<file path="src/rtl/mux_sel_pkg.sv">
// Shared constants and state type for the 4:1 mux select round-robin arbiter.
package mux_sel_pkg;
  localparam int NUM_CH = 4;
  localparam int SEL_W  = 2;
  localparam int HOLD_W = 8;

  typedef enum logic {IDLE, GRANT} state_t;
endpackage

</file>
<file path="src/rtl/mux_sel_rr_pick.sv">
// Rotating priority encoder: first requester after `last`, with `last` itself scanned at the end.
module mux_sel_rr_pick
  import mux_sel_pkg::*;
(
  input  logic [NUM_CH-1:0] req,
  input  logic [SEL_W-1:0]  last,
  output logic              any,
  output logic [SEL_W-1:0]  idx
);

  always_comb begin
    logic [SEL_W-1:0] cand;
    any  = 1'b0;
    idx  = last;
    cand = '0;
    // Walk from the farthest offset to the nearest so the nearest requester wins.
    for (int k = NUM_CH; k >= 1; k--) begin
      cand = last + SEL_W'(k);
      if (req[cand]) begin
        any = 1'b1;
        idx = cand;
      end
    end
  end

endmodule

</file>
<file path="src/rtl/mux_sel_rr_arbiter.sv">
// Round-robin owner of the 4:1 mux select pins with a bounded hold time per owner.
module mux_sel_rr_arbiter
  import mux_sel_pkg::*;
#(
  parameter int unsigned MAX_HOLD = 8
) (
  input  logic              clk,
  input  logic              rst,
  input  logic              en,
  input  logic [NUM_CH-1:0] req,
  output logic              s1,
  output logic              s0,
  output logic [NUM_CH-1:0] gnt,
  output logic              busy,
  output logic [HOLD_W-1:0] hold_cnt
);

  state_t              state_q, state_d;
  logic [SEL_W-1:0]    own_q, own_d;
  logic [SEL_W-1:0]    last_q, last_d;
  logic [SEL_W-1:0]    sel_q, sel_d;
  logic [NUM_CH-1:0]   gnt_q, gnt_d;
  logic [HOLD_W-1:0]   hold_q, hold_d;

  logic [SEL_W-1:0]    pick_last;
  logic                pick_any;
  logic [SEL_W-1:0]    pick_idx;
  logic [NUM_CH-1:0]   own_mask;
  logic                others;
  logic                at_max;

  // While granted the search starts after the owner, which is the new `last` on any handover.
  assign pick_last = (state_q == GRANT) ? own_q : last_q;
  assign own_mask  = NUM_CH'(1) << own_q;
  assign others    = |(req & ~own_mask);
  assign at_max    = (hold_q == HOLD_W'(MAX_HOLD));

  mux_sel_rr_pick u_pick (
    .req  (req),
    .last (pick_last),
    .any  (pick_any),
    .idx  (pick_idx)
  );

  always_comb begin
    logic take;
    logic drop;
    state_d = state_q;
    own_d   = own_q;
    last_d  = last_q;
    sel_d   = sel_q;
    gnt_d   = gnt_q;
    hold_d  = hold_q;
    take    = 1'b0;
    drop    = 1'b0;

    case (state_q)
      IDLE: begin
        if (en && pick_any) take = 1'b1;
        else                drop = 1'b1;
      end
      GRANT: begin
        if (!en) begin
          last_d = own_q;
          drop   = 1'b1;
        end else if (!req[own_q] || (at_max && others)) begin
          last_d = own_q;
          if (others) take = 1'b1;
          else        drop = 1'b1;
        end else if (at_max) begin
          hold_d = HOLD_W'(1);
        end else begin
          hold_d = hold_q + HOLD_W'(1);
        end
      end
      default: drop = 1'b1;
    endcase

    // Select only moves together with a new grant; on release it stays put.
    if (take) begin
      state_d = GRANT;
      own_d   = pick_idx;
      sel_d   = pick_idx;
      gnt_d   = NUM_CH'(1) << pick_idx;
      hold_d  = HOLD_W'(1);
    end else if (drop) begin
      state_d = IDLE;
      gnt_d   = '0;
      hold_d  = '0;
    end
  end

  always_ff @(posedge clk or posedge rst) begin
    if (rst) begin
      state_q <= IDLE;
      own_q   <= '0;
      last_q  <= SEL_W'(NUM_CH - 1);
      sel_q   <= '0;
      gnt_q   <= '0;
      hold_q  <= '0;
    end else begin
      state_q <= state_d;
      own_q   <= own_d;
      last_q  <= last_d;
      sel_q   <= sel_d;
      gnt_q   <= gnt_d;
      hold_q  <= hold_d;
    end
  end

  assign s1       = sel_q[1];
  assign s0       = sel_q[0];
  assign gnt      = gnt_q;
  assign busy     = |gnt_q;
  assign hold_cnt = hold_q;

endmodule
</file>
<file path="config.mk">
export PLATFORM = ihp-sg13g2
export DESIGN_NAME = mux_sel_rr_arbiter
export DESIGN_NICKNAME = d
export VERILOG_FILES = /design/src/rtl/mux_sel_pkg.sv /design/src/rtl/mux_sel_rr_pick.sv /design/src/rtl/mux_sel_rr_arbiter.sv
export SDC_FILE = /design/constraint.sdc
export NUM_CORES = 1
export LEC_CHECK = 0
export BUFFER_PORTS_ARGS = -buffer_cell sg13g2_buf_2
export CORE_AREA = 18 18 81 84
export DETAILED_ROUTE_END_ITERATION = 16
export DIE_AREA = 0 0 99 102
export PLACE_DENSITY = 0.72
export SLEW_MARGIN = 20
export SYNTH_ARGS = -nofsm -noshare
export SYNTH_HDL_FRONTEND = slang
export SYNTH_SLANG_ARGS = --single-unit
export TNS_END_PERCENT = 30
</file>
<file path="constraint.sdc">
create_clock -name clk -period 2.13 [get_ports clk]
set_clock_uncertainty 0.1 [all_clocks]
set_input_delay 0.1065 -clock clk [delete_from_list [all_inputs] [get_ports clk]]
set_output_delay 0.1065 -clock clk [all_outputs]
set_load 0.02 [all_outputs]
</file>
<file path="ihp-sg13g2_excerpts/config.mk">
# Excerpt of ihp-sg13g2/config.mk
# The design's config.mk overrides what is set with ?=.
export DONT_USE_CELLS += \
sg13g2_lgcp_1 \
sg13g2_sighold \
sg13g2_slgcp_1 \
sg13g2_dfrbp_2
export MIN_ROUTING_LAYER    ?= Metal2
export MAX_ROUTING_LAYER    ?= Metal5
</file>
<file path="ihp-sg13g2_excerpts/tech.lef">
# Excerpt of ihp-sg13g2/lef/sg13g2_tech.lef
LAYER Metal2
  TYPE ROUTING ;
  DIRECTION VERTICAL ;
  PITCH 0.48 ;
  WIDTH 0.20 ;
END Metal2
LAYER Metal3
  TYPE ROUTING ;
  DIRECTION HORIZONTAL ;
  PITCH 0.42 ;
  WIDTH 0.20 ;
END Metal3
LAYER Metal4
  TYPE ROUTING ;
  DIRECTION VERTICAL ;
  PITCH 0.48 ;
  WIDTH 0.20 ;
END Metal4
LAYER Metal5
  TYPE ROUTING ;
  DIRECTION HORIZONTAL ;
  PITCH 0.42 ;
  WIDTH 0.20 ;
END Metal5
# Excerpt of ihp-sg13g2/lef/sg13g2_stdcell.lef
SITE CoreSite
  CLASS CORE ;
  SIZE 0.48 BY 3.78 ;
END CoreSite
</file>
<file path="ihp-sg13g2_excerpts/setRC.tcl">
# Excerpt of ihp-sg13g2/setRC.tcl
# Resistance in kohm and capacitance in pF, per um of wire. Final timing uses extracted values instead.
set_layer_rc -layer Metal2 -resistance 2.53519E-03 -capacitance 1.69121E-04
set_layer_rc -layer Metal3 -resistance 1.54329E-03 -capacitance 1.82832E-04
set_layer_rc -layer Metal4 -resistance 6.31424E-04 -capacitance 1.66454E-04
set_layer_rc -layer Metal5 -resistance 6.84051E-04 -capacitance 8.57431E-05
set_wire_rc -signal -resistance 2.07259E-03 -capacitance 1.73072E-04
set_wire_rc -clock -resistance 2.48603E-03 -capacitance 1.44812E-04
</file>
<file path="ihp-sg13g2_excerpts/cells.lib">
/* An excerpt, not the whole library; the values are those that the flow read. It holds, for a
   selection of cell families, the type with the most instances after synthesis. It also covers part
   of the worst setup path after synthesis. Delay tables are given for some arcs of that path, cut
   to the rows and columns near its slews and loads. Of an arc's conditions, only those that set its
   delay on the path are kept. The other tables are samples, cut to their first index points. Other
   cells, attributes and tables are omitted. */
/* ihp-sg13g2/lib/sg13g2_stdcell_typ_1p20V_25C.lib */
library (sg13g2_stdcell_typ_1p20V_25C) {
  delay_model : table_lookup;
  capacitive_load_unit (1,pf);
  leakage_power_unit : "1pW";
  time_unit : "1ns";
  voltage_unit : "1V";
  nom_temperature : 25;
  nom_voltage : 1.2;
  operating_conditions (sg13g2_stdcell_typ_1p20V_25C) {
    process : 1;
    temperature : 25;
    voltage : 1.2;
  }
  power_lut_template (POWER_7x7ds1) {
    variable_1 : input_transition_time;
    variable_2 : total_output_net_capacitance;
  }
  lu_table_template (TIMING_DELAY_7x7ds1) {
    variable_1 : input_net_transition;
    variable_2 : total_output_net_capacitance;
  }
  power_lut_template (passive_POWER_7x1ds1) {
    variable_1 : input_transition_time;
  }
  cell (sg13g2_dfrbpq_1) {
    area : 48.9888;
    cell_leakage_power : 510.516;
    pin (Q) {
      direction : "output";
      function : "IQ";
      timing () {
        related_pin : "CLK";
        timing_sense : non_unate;
        timing_type : rising_edge;
        cell_fall (TIMING_DELAY_7x7ds1) {
          index_1 ("0.0186, 0.0966");
          index_2 ("0.0234, 0.039");
          values ( \
            "0.209118, 0.243731", \
            "0.246853, 0.281603" \
          );
        }
      }
    }
    pin (CLK) {
      direction : "input";
      capacitance : 0.00276968;
      rise_capacitance : 0.00296935;
      fall_capacitance : 0.00253673;
      internal_power () {
        rise_power (passive_POWER_7x1ds1) {
          index_1 ("0.0186, 0.0966, 0.174");
          values ( \
            "0.0110468, 0.0106605, 0.0106869" \
          );
        }
      }
    }
    pin (D) {
      direction : "input";
      capacitance : 0.00141962;
      rise_capacitance : 0.00140953;
      fall_capacitance : 0.00142972;
    }
    pin (RESET_B) {
      direction : "input";
      capacitance : 0.00508666;
      rise_capacitance : 0.00509659;
      fall_capacitance : 0.00507838;
    }
    ff (IQ,IQN) {
      clear : "RESET_B'";
      clocked_on : "CLK";
      next_state : "D";
    }
  }
  cell (sg13g2_inv_1) {
    area : 5.4432;
    cell_leakage_power : 63.0032;
    pin (Y) {
      direction : "output";
      function : "!(A)";
    }
    pin (A) {
      direction : "input";
      capacitance : 0.00286745;
      rise_capacitance : 0.0029192;
      fall_capacitance : 0.00281571;
    }
  }
  cell (sg13g2_mux2_1) {
    area : 18.144;
    cell_leakage_power : 246.339;
    pin (X) {
      direction : "output";
      function : "(!S*A0)+(S*A1)";
      timing () {
        related_pin : "S";
        timing_sense : negative_unate;
        timing_type : combinational;
        when : "(A0 * !A1)";
        cell_rise (TIMING_DELAY_7x7ds1) {
          index_1 ("0.0966, 0.174");
          index_2 ("0.001, 0.0234");
          values ( \
            "0.148863, 0.218209", \
            "0.169573, 0.238893" \
          );
        }
      }
      internal_power () {
        related_pin : "S";
        rise_power (POWER_7x7ds1) {
          index_1 ("0.0186, 0.0966");
          index_2 ("0.001, 0.0234");
          values ( \
            "0.00907677, 0.00945737", \
            "0.00898543, 0.00934673" \
          );
        }
      }
    }
    pin (A0) {
      direction : "input";
      capacitance : 0.00278055;
      rise_capacitance : 0.00282301;
      fall_capacitance : 0.00273808;
    }
    pin (A1) {
      direction : "input";
      capacitance : 0.00288461;
      rise_capacitance : 0.0029269;
      fall_capacitance : 0.00284232;
    }
    pin (S) {
      direction : "input";
      capacitance : 0.00505031;
      rise_capacitance : 0.00509659;
      fall_capacitance : 0.00500403;
    }
  }
  cell (sg13g2_nand2_1) {
    area : 7.2576;
    cell_leakage_power : 81.2456;
    pin (Y) {
      direction : "output";
      function : "!(A*B)";
    }
    pin (A) {
      direction : "input";
      capacitance : 0.00288593;
      rise_capacitance : 0.00292764;
      fall_capacitance : 0.00284422;
    }
    pin (B) {
      direction : "input";
      capacitance : 0.00297812;
      rise_capacitance : 0.00309603;
      fall_capacitance : 0.0028602;
    }
  }
  cell (sg13g2_nor3_1) {
    area : 9.072;
    cell_leakage_power : 95.0841;
    pin (Y) {
      direction : "output";
      function : "!(A+B+C)";
    }
    pin (A) {
      direction : "input";
      capacitance : 0.00301098;
      rise_capacitance : 0.00297013;
      fall_capacitance : 0.00305182;
    }
    pin (B) {
      direction : "input";
      capacitance : 0.00302226;
      rise_capacitance : 0.00301265;
      fall_capacitance : 0.00303188;
    }
    pin (C) {
      direction : "input";
      capacitance : 0.00289876;
      rise_capacitance : 0.00297618;
      fall_capacitance : 0.00282134;
    }
  }
  cell (sg13g2_nor4_2) {
    area : 21.7728;
    pin (Y) {
      direction : "output";
      function : "!(A+B+C+D)";
      timing () {
        related_pin : "C";
        timing_sense : negative_unate;
        timing_type : combinational;
        cell_rise (TIMING_DELAY_7x7ds1) {
          index_1 ("0.0186, 0.0966, 0.174");
          index_2 ("0.001, 0.0468, 0.078");
          values ( \
            "0.0914896, 0.366506, 0.550948", \
            "0.115165, 0.392629, 0.577629", \
            "0.13108, 0.416917, 0.602156" \
          );
        }
      }
    }
    pin (A) {
      direction : "input";
      capacitance : 0.00575888;
      rise_capacitance : 0.00569235;
      fall_capacitance : 0.0058254;
    }
    pin (B) {
      direction : "input";
      capacitance : 0.00571716;
      rise_capacitance : 0.00569981;
      fall_capacitance : 0.0057345;
    }
    pin (C) {
      direction : "input";
      capacitance : 0.00567206;
      rise_capacitance : 0.00570015;
      fall_capacitance : 0.00564397;
    }
    pin (D) {
      direction : "input";
      capacitance : 0.00553397;
      rise_capacitance : 0.00571868;
      fall_capacitance : 0.00534926;
    }
  }
  cell (sg13g2_o21ai_1) {
    area : 9.072;
    pin (Y) {
      direction : "output";
      function : "!((A1+A2)*B1)";
      timing () {
        related_pin : "A2";
        timing_sense : negative_unate;
        timing_type : combinational;
        cell_rise (TIMING_DELAY_7x7ds1) {
          index_1 ("0.0186, 0.0966, 0.174");
          index_2 ("0.001, 0.0234, 0.039");
          values ( \
            "0.0584838, 0.216364, 0.323736", \
            "0.0878974, 0.251992, 0.359716", \
            "0.108542, 0.286795, 0.394957" \
          );
        }
      }
    }
    pin (A1) {
      direction : "input";
      capacitance : 0.00337155;
      rise_capacitance : 0.00346418;
      fall_capacitance : 0.00327892;
    }
    pin (A2) {
      direction : "input";
      capacitance : 0.0033406;
      rise_capacitance : 0.00352754;
      fall_capacitance : 0.00315366;
    }
    pin (B1) {
      direction : "input";
      capacitance : 0.00320963;
      rise_capacitance : 0.00329962;
      fall_capacitance : 0.00311964;
    }
  }
}
</file>
# Yosys cells after proc, flatten, opt, wreduce, memory -nomap -nowiden
# Cells that the tools add are included.
classes:
  add_sub_neg: 4
  order_cmp: 5
  eq_ne: 3
  n_shift: 2
  muxes: 40
  n_bitwise: 3
  n_reduce_logical: 11
ops:
  columns: ["op", "n"]
  rows:
  - ["$mux 8", 6]
  - ["$mux 1", 19]
  - ["$lt 2x3->1 const B", 5]
  - ["$mux 2", 6]
  - ["$bmux 1 s2", 5]
  - ["$add 8x1->8 const B", 1]
  - ["$eq 8x4->1 const B", 1]
  - ["$mux 4", 2]
  - ["$reduce_or 4->1", 2]
  - ["$shl 1x2->4 const A", 2]
  - ["$reduce_bool 3->1", 2]
  - ["$add 2x2->2 const B", 2]
  - ["$and 4x4->4", 1]
  - ["$not 4->4", 1]
  - ["$pmux 1 s2", 2]
  - ["$ne 3x1->1 const B", 1]
  - ["$reduce_and 3->1", 1]
  - ["$add 2x1->2 const B", 1]
  - ["$logic_and 1x1->1", 2]
  - ["$ne 2x1->1 const B", 1]
  - ["$reduce_and 2->1", 1]
  - ["$reduce_bool 2->1", 1]
  - ["$logic_not 1->1", 1]
  - ["$logic_or 1x1->1", 1]
  - ["$not 1->1", 1]
totals:
  reg_bits: 17
  out_inout_bits: 15
  wordCells: 73

# Logic depth before layout (Yosys ltp)
logic_depth:
  word_depth: 12
  ltp_mapped: 7

# Modules after synthesis
# Synthesis repeated with hierarchy kept, for this count alone.
hier_totals:
  cells_unflattened: 112
  area_unflattened_um2: 1837.9
modules_own_cells:
  columns: ["mod", "n_inst", "cells_per_inst", "area_per_inst_um2", "seq_area_each_um2"]
  rows:
  - ["mux_sel_rr_arbiter", 1, 98, 1683.7, 832.8]
  - ["mux_sel_rr_pick", 1, 14, 154.2, 0.0]

# Worst setup path before layout
# OpenSTA, ideal clock, no wires.
synth_path:
  kind: "register -> register"
  startpoint: "register hold_q[0], in the netlist hold_cnt[0]"
  endpoint: "register sel_q[0]"
  t_arrival_ps: 1208
  setup_slack_ps: 702
  path_stages_with_launch: 7
  period_less_slack_ps: 1428
  cell_sequence: "dfrbpq_1 > or4_1 > nor4_2 > a221oi_1 > o21ai_1 > nand2_1 > mux2_1"
synth_via:
  elab_chain_len: 6
synth_rtl:
  columns: ["item", "line", "source"]
  rows:
  - ["start, declared", "mux_sel_rr_arbiter.sv:23", "logic [HOLD_W-1:0] hold_q, hold_d;"]
  - ["start signal, assigned", "mux_sel_rr_arbiter.sv:107", "hold_q <= hold_d;"]
  - ["$eq 8x4->1", "mux_sel_rr_arbiter.sv:36", "assign at_max = (hold_q == HOLD_W'(MAX_HOLD));"]
  - ["$logic_and 1x1->1", "mux_sel_rr_arbiter.sv:66", "end else if (!req[own_q] || (at_max && others)) begin"]
  - ["$logic_or 1x1->1", "mux_sel_rr_arbiter.sv:66", null]
  - ["$mux 1", "mux_sel_rr_arbiter.sv:66", null]
  - ["$mux 1", "mux_sel_rr_arbiter.sv:63", "if (!en) begin"]
  - ["$pmux 1 s2", "mux_sel_rr_arbiter.sv:57", "case (state_q)"]
  - ["end signal, assigned", "mux_sel_rr_arbiter.sv:105", "sel_q <= sel_d;"]
  - ["end, declared", "mux_sel_rr_arbiter.sv:21", "logic [SEL_W-1:0] sel_q, sel_d;"]
# Every way passes these cells.
# A chain may end at the register's enable or synchronous reset.

# Final worst setup path
layout_path:
  startpoint: "register hold_q[0], in the netlist hold_cnt[0]"
  endpoint: "register sel_q[1]"
# Same word-level chain as after synthesis.

# Cells and area after synthesis, for the excerpt's cell types
synth_cell_usage:
  columns: ["cell_type", "n", "area_um2"]
  rows:
  - ["dfrbpq_1", 17, 832.8]
  - ["nand2_1", 10, 72.6]
  - ["inv_1", 9, 49.0]
  - ["mux2_1", 8, 145.2]
  - ["nor3_1", 8, 72.6]
  - ["o21ai_1", 7, 63.5]
  - ["nor4_2", 1, 21.8]
  - ["other types (19)", 52, 544.2]
  - ["all cells", 112, 1801.6]

# Cell delays on the worst setup path before layout
# OpenSTA, ideal clock, no wires.
synth_path_start:
  kind: "register -> register"
  launch_clock_arrival_ns: 0.0000
synth_path_arcs:
  columns: ["cell_type", "pins", "edges", "in_slew_ns", "output_load_pF", "arc_delay_ns", "t_out_ns"]
  rows:
  - ["dfrbpq_1", "CLK->Q", "rise->fall", 0.0000, 0.0370, 0.2302, 0.2302]
  - ["or4_1", "A->X", "fall->fall", 0.1190, 0.0056, 0.2360, 0.4662]
  - ["nor4_2", "C->Y", "fall->rise", 0.0507, 0.0083, 0.1455, 0.6117]
  - ["a221oi_1", "A2->Y", "rise->fall", 0.1354, 0.0032, 0.1108, 0.7224]
  - ["o21ai_1", "A2->Y", "fall->rise", 0.0786, 0.0178, 0.2032, 0.9256]
  - ["nand2_1", "B->Y", "rise->fall", 0.2109, 0.0100, 0.1307, 1.0563]
  - ["mux2_1", "S->X", "fall->rise", 0.1030, 0.0014, 0.1518, 1.2082]
synth_path_end:
  t_arrival_ns: 1.2082
  required_ns: 1.9098
  setup_slack_ns: 0.7016

==> metrics.txt <==
post-cts resize count 0; Pre-Repair DR Iteration Count 4; Finished Cell Area 2090 um^2; wl on Metal2 roughly 1900 um; post-synth top area cell dfrbpq_1; initial antenna violation count 0; TNS Setup 0 ns; initial DRC count 76; Metal4 WL 89 um; Initial Utilization 0.449; IO Port Bufs 21; worst path buffer plus inverter count 1; pin count of the biggest net entering global routing 9; final hold violations 0; Die Ht just over 100 um; syn_area_per_cell 16.1 um^2; setup bufs post-CTS 0; Worst R2R Setup Slack a little under 0.6 ns; post-synth top area share 0.462; Placeable Area 4010 um^2; total congestion overflow 0; Hold Crit Endpoint state_q$_DFFE_PP0P_; Vias around 900; number of global-route vias before repair 962; Final HPWL DP 2710 um; tap cells 0; TritonCTS clock tree done; Leakage 128 nW; Top delay family on crit path simple AND/OR/NAND/NOR gates; GRT Overall Usage 0.0527; final core utilization 0.521; clk slew on worst S/H paths 0.05 ns; Synth Register Bits 17; MaxCap Viol Count 0; WP data required 2.10 ns; die width 99 um; placed instance area 2030 um^2; final WL 3450 um; relative slew slack 0.900; final setup fails 0; Hold-fix buffers, CTS 0; Routed Antenna Nets 0; worst-margin pin slew 0.250 ns; DRC 0; final net count 152; Syn Nets around 120; Metal3 wire len 1500 um; setup ws final approximately 0.6 ns; Area contributors post-synth dfrbpq_1 (46%), mux2_1 (8.1%), nand2_1 (4.0%), nor3_1 (4.0%), o21ai_1 (3.5%); crit path max fanout 8; type of the tightest min-delay check in -> reg; # IOs 22; RSZ-0062 raised after global routing no; Rows 17; CP max stage delay between 0.2 and 0.25 ns; most frequent cell after synthesis dfrbpq_1; Reg2Reg Depth 7; element type at the critical path end register; later-pin clock latency in the skew report 0.18 ns; Hold Path Depth 3; cells after synthesis 112; post-synthesis sequential area ratio 0.462; YS warnings 1; slowest CP cell or4_1; R2R Path End sel_q[1]$_DFFE_PP0P_; commonest cells in the synthesized netlist dfrbpq_1 (17), nand2_1 (10), inv_1 (9); Root Buffer buf_2; H-tree Lvls 2; P&R area growth vs syn 15.9%; synthesized area 1800 um^2; fillers 234; pins over their fanout limit 0; power density cells 467 nW/um^2; critical path class reg -> reg; final period utilization 0.726; Yosys cell types 26; VDD IR-drop max 2990 uV; Final Max Slew Viols 0; CTS buffer count 5; R2R Path Start hold_cnt[0]$_DFF_PP0_; CP startpoint kind register; dpl ws 0.620 ns; ratio of cells with drive above 1 in the final layout 0.185; CTS max path bufs 2; status complete, no violations; global-route wire length before repair 5770 um; hold_sp en; WL per Instance about 24 um; die area 10100 um^2; clock net sink count 17; worst-path cell chain or4_1 -> nor4_2 -> a221oi_1 -> o21ai_1 -> buf_1 -> nand2_1 -> mux2_1; Achievable Freq 647 MHz; ys flop type dfrbpq_1; Antenna Cells 0; DR vias/cell 6.33; Worst EP arrival 1.51 ns; fin crit period 1.55 ns; Final GP Congestion 0.510
## worst max-delay path by stage
stage / start / endpoint / slack, ns / cells after the start
2_1_floorplan: hold_cnt[0]$_DFF_PP0_ / sel_q[0]$_DFFE_PP0P_ / 0.70 / 6
3_3_place_gp: hold_cnt[0]$_DFF_PP0_ / sel_q[0]$_DFFE_PP0P_ / 0.66 / 7
3_5_place_dp: hold_cnt[0]$_DFF_PP0_ / sel_q[1]$_DFFE_PP0P_ / 0.62 / 7
4_1_cts: hold_cnt[0]$_DFF_PP0_ / sel_q[1]$_DFFE_PP0P_ / 0.60 / 7
5_1_grt: hold_cnt[0]$_DFF_PP0_ / sel_q[0]$_DFFE_PP0P_ / 0.44 / 7
6_report: hold_cnt[0]$_DFF_PP0_ / sel_q[1]$_DFFE_PP0P_ / 0.58 / 7
## layer usage
layer	global-route usage	up-vias	part of all wire
Metal4	0	0	0.026
Metal5	0	-	0
Metal1	-	476	-
Metal3	0.0821	21	0.43
Metal2	0.134	427	0.54
## registers in the layout, indices dropped and copies added (netlist names)
name      flops
hold_cnt      8
gnt           4
last_q        2
sel_q         2
state_q       1
## area by class of cell
| type | instances | area (um^2) | area share |
|---|---|---|---|
| Clock inverter | 3 | 16.3 | 0.00782 |
| Timing Repair Buffer | 28 | 241 | 0.116 |
| Multi-Input combinational cell | 84 | 904 | 0.433 |
| Inverter | 9 | 49.0 | 0.0235 |
| Sequential cell | 17 | 833 | 0.399 |
| Clock buffer | 5 | 45.4 | 0.0217 |
## cells by family after synthesis
kind of cell           share of synthesized area
buffers and inverters                     0.0363
multiplexers                              0.0806
XOR/XNOR                                  0.0564
AND/OR/NAND/NOR                            0.274
flip-flops                                 0.462
AO/OA/AOI/OAI                             0.0906
## where the power goes
part | switching, W | internal, W | total, W
Combinational | 0.000163 | 0.000139 | 0.000302
Sequential | 0.0000436 | 0.000510 | 0.000554
Clock | 0.0000694 | 0.0000507 | 0.000120
Total | 0.000276 | 0.000700 | 0.000976
## stage by stage
step | instances | total power, W | hold slack, ns
CTS | 146 | 0.000979 | 0.0405
floorplan | 112 | 0.000762 | 0.189
detailed placement | 138 | 0.000859 | 0.196
finish | 146 | 0.000976 | 0.0511
global route | 146 | 0.00103 | 0.0440
global placement | 138 | 0.000847 | 0.211
## worst min-delay path, delay by kind of cell
| kind | cells | cell delay (ns) |
|---|---|---|
| compound gates | 1 | 0.06 |
| buf+inv | 2 | 0.13 |
## layout by cell type, fill, tap and decap left out
cell	synthesis	routed
a21o_1	1	1
a21oi_1	4	4
a221oi_1	2	2
a22oi_1	2	2
and2_1	3	3
buf_1	1	7
buf_2	1	26
dfrbpq_1	17	17
inv_1	9	12
mux2_1	8	8
nand2_1	10	10
nand2b_1	4	4
nand3_1	4	4
nand3b_1	1	1
nand4_1	2	2
nor2_1	7	7
nor2b_1	3	3
nor3_1	8	8
nor4_1	5	5
nor4_2	1	1
o21ai_1	7	7
or2_1	2	2
or3_1	1	1
or4_1	2	2
xnor2_1	3	3
xor2_1	4	4
Note: power is estimated with default switching activity, not from simulation.
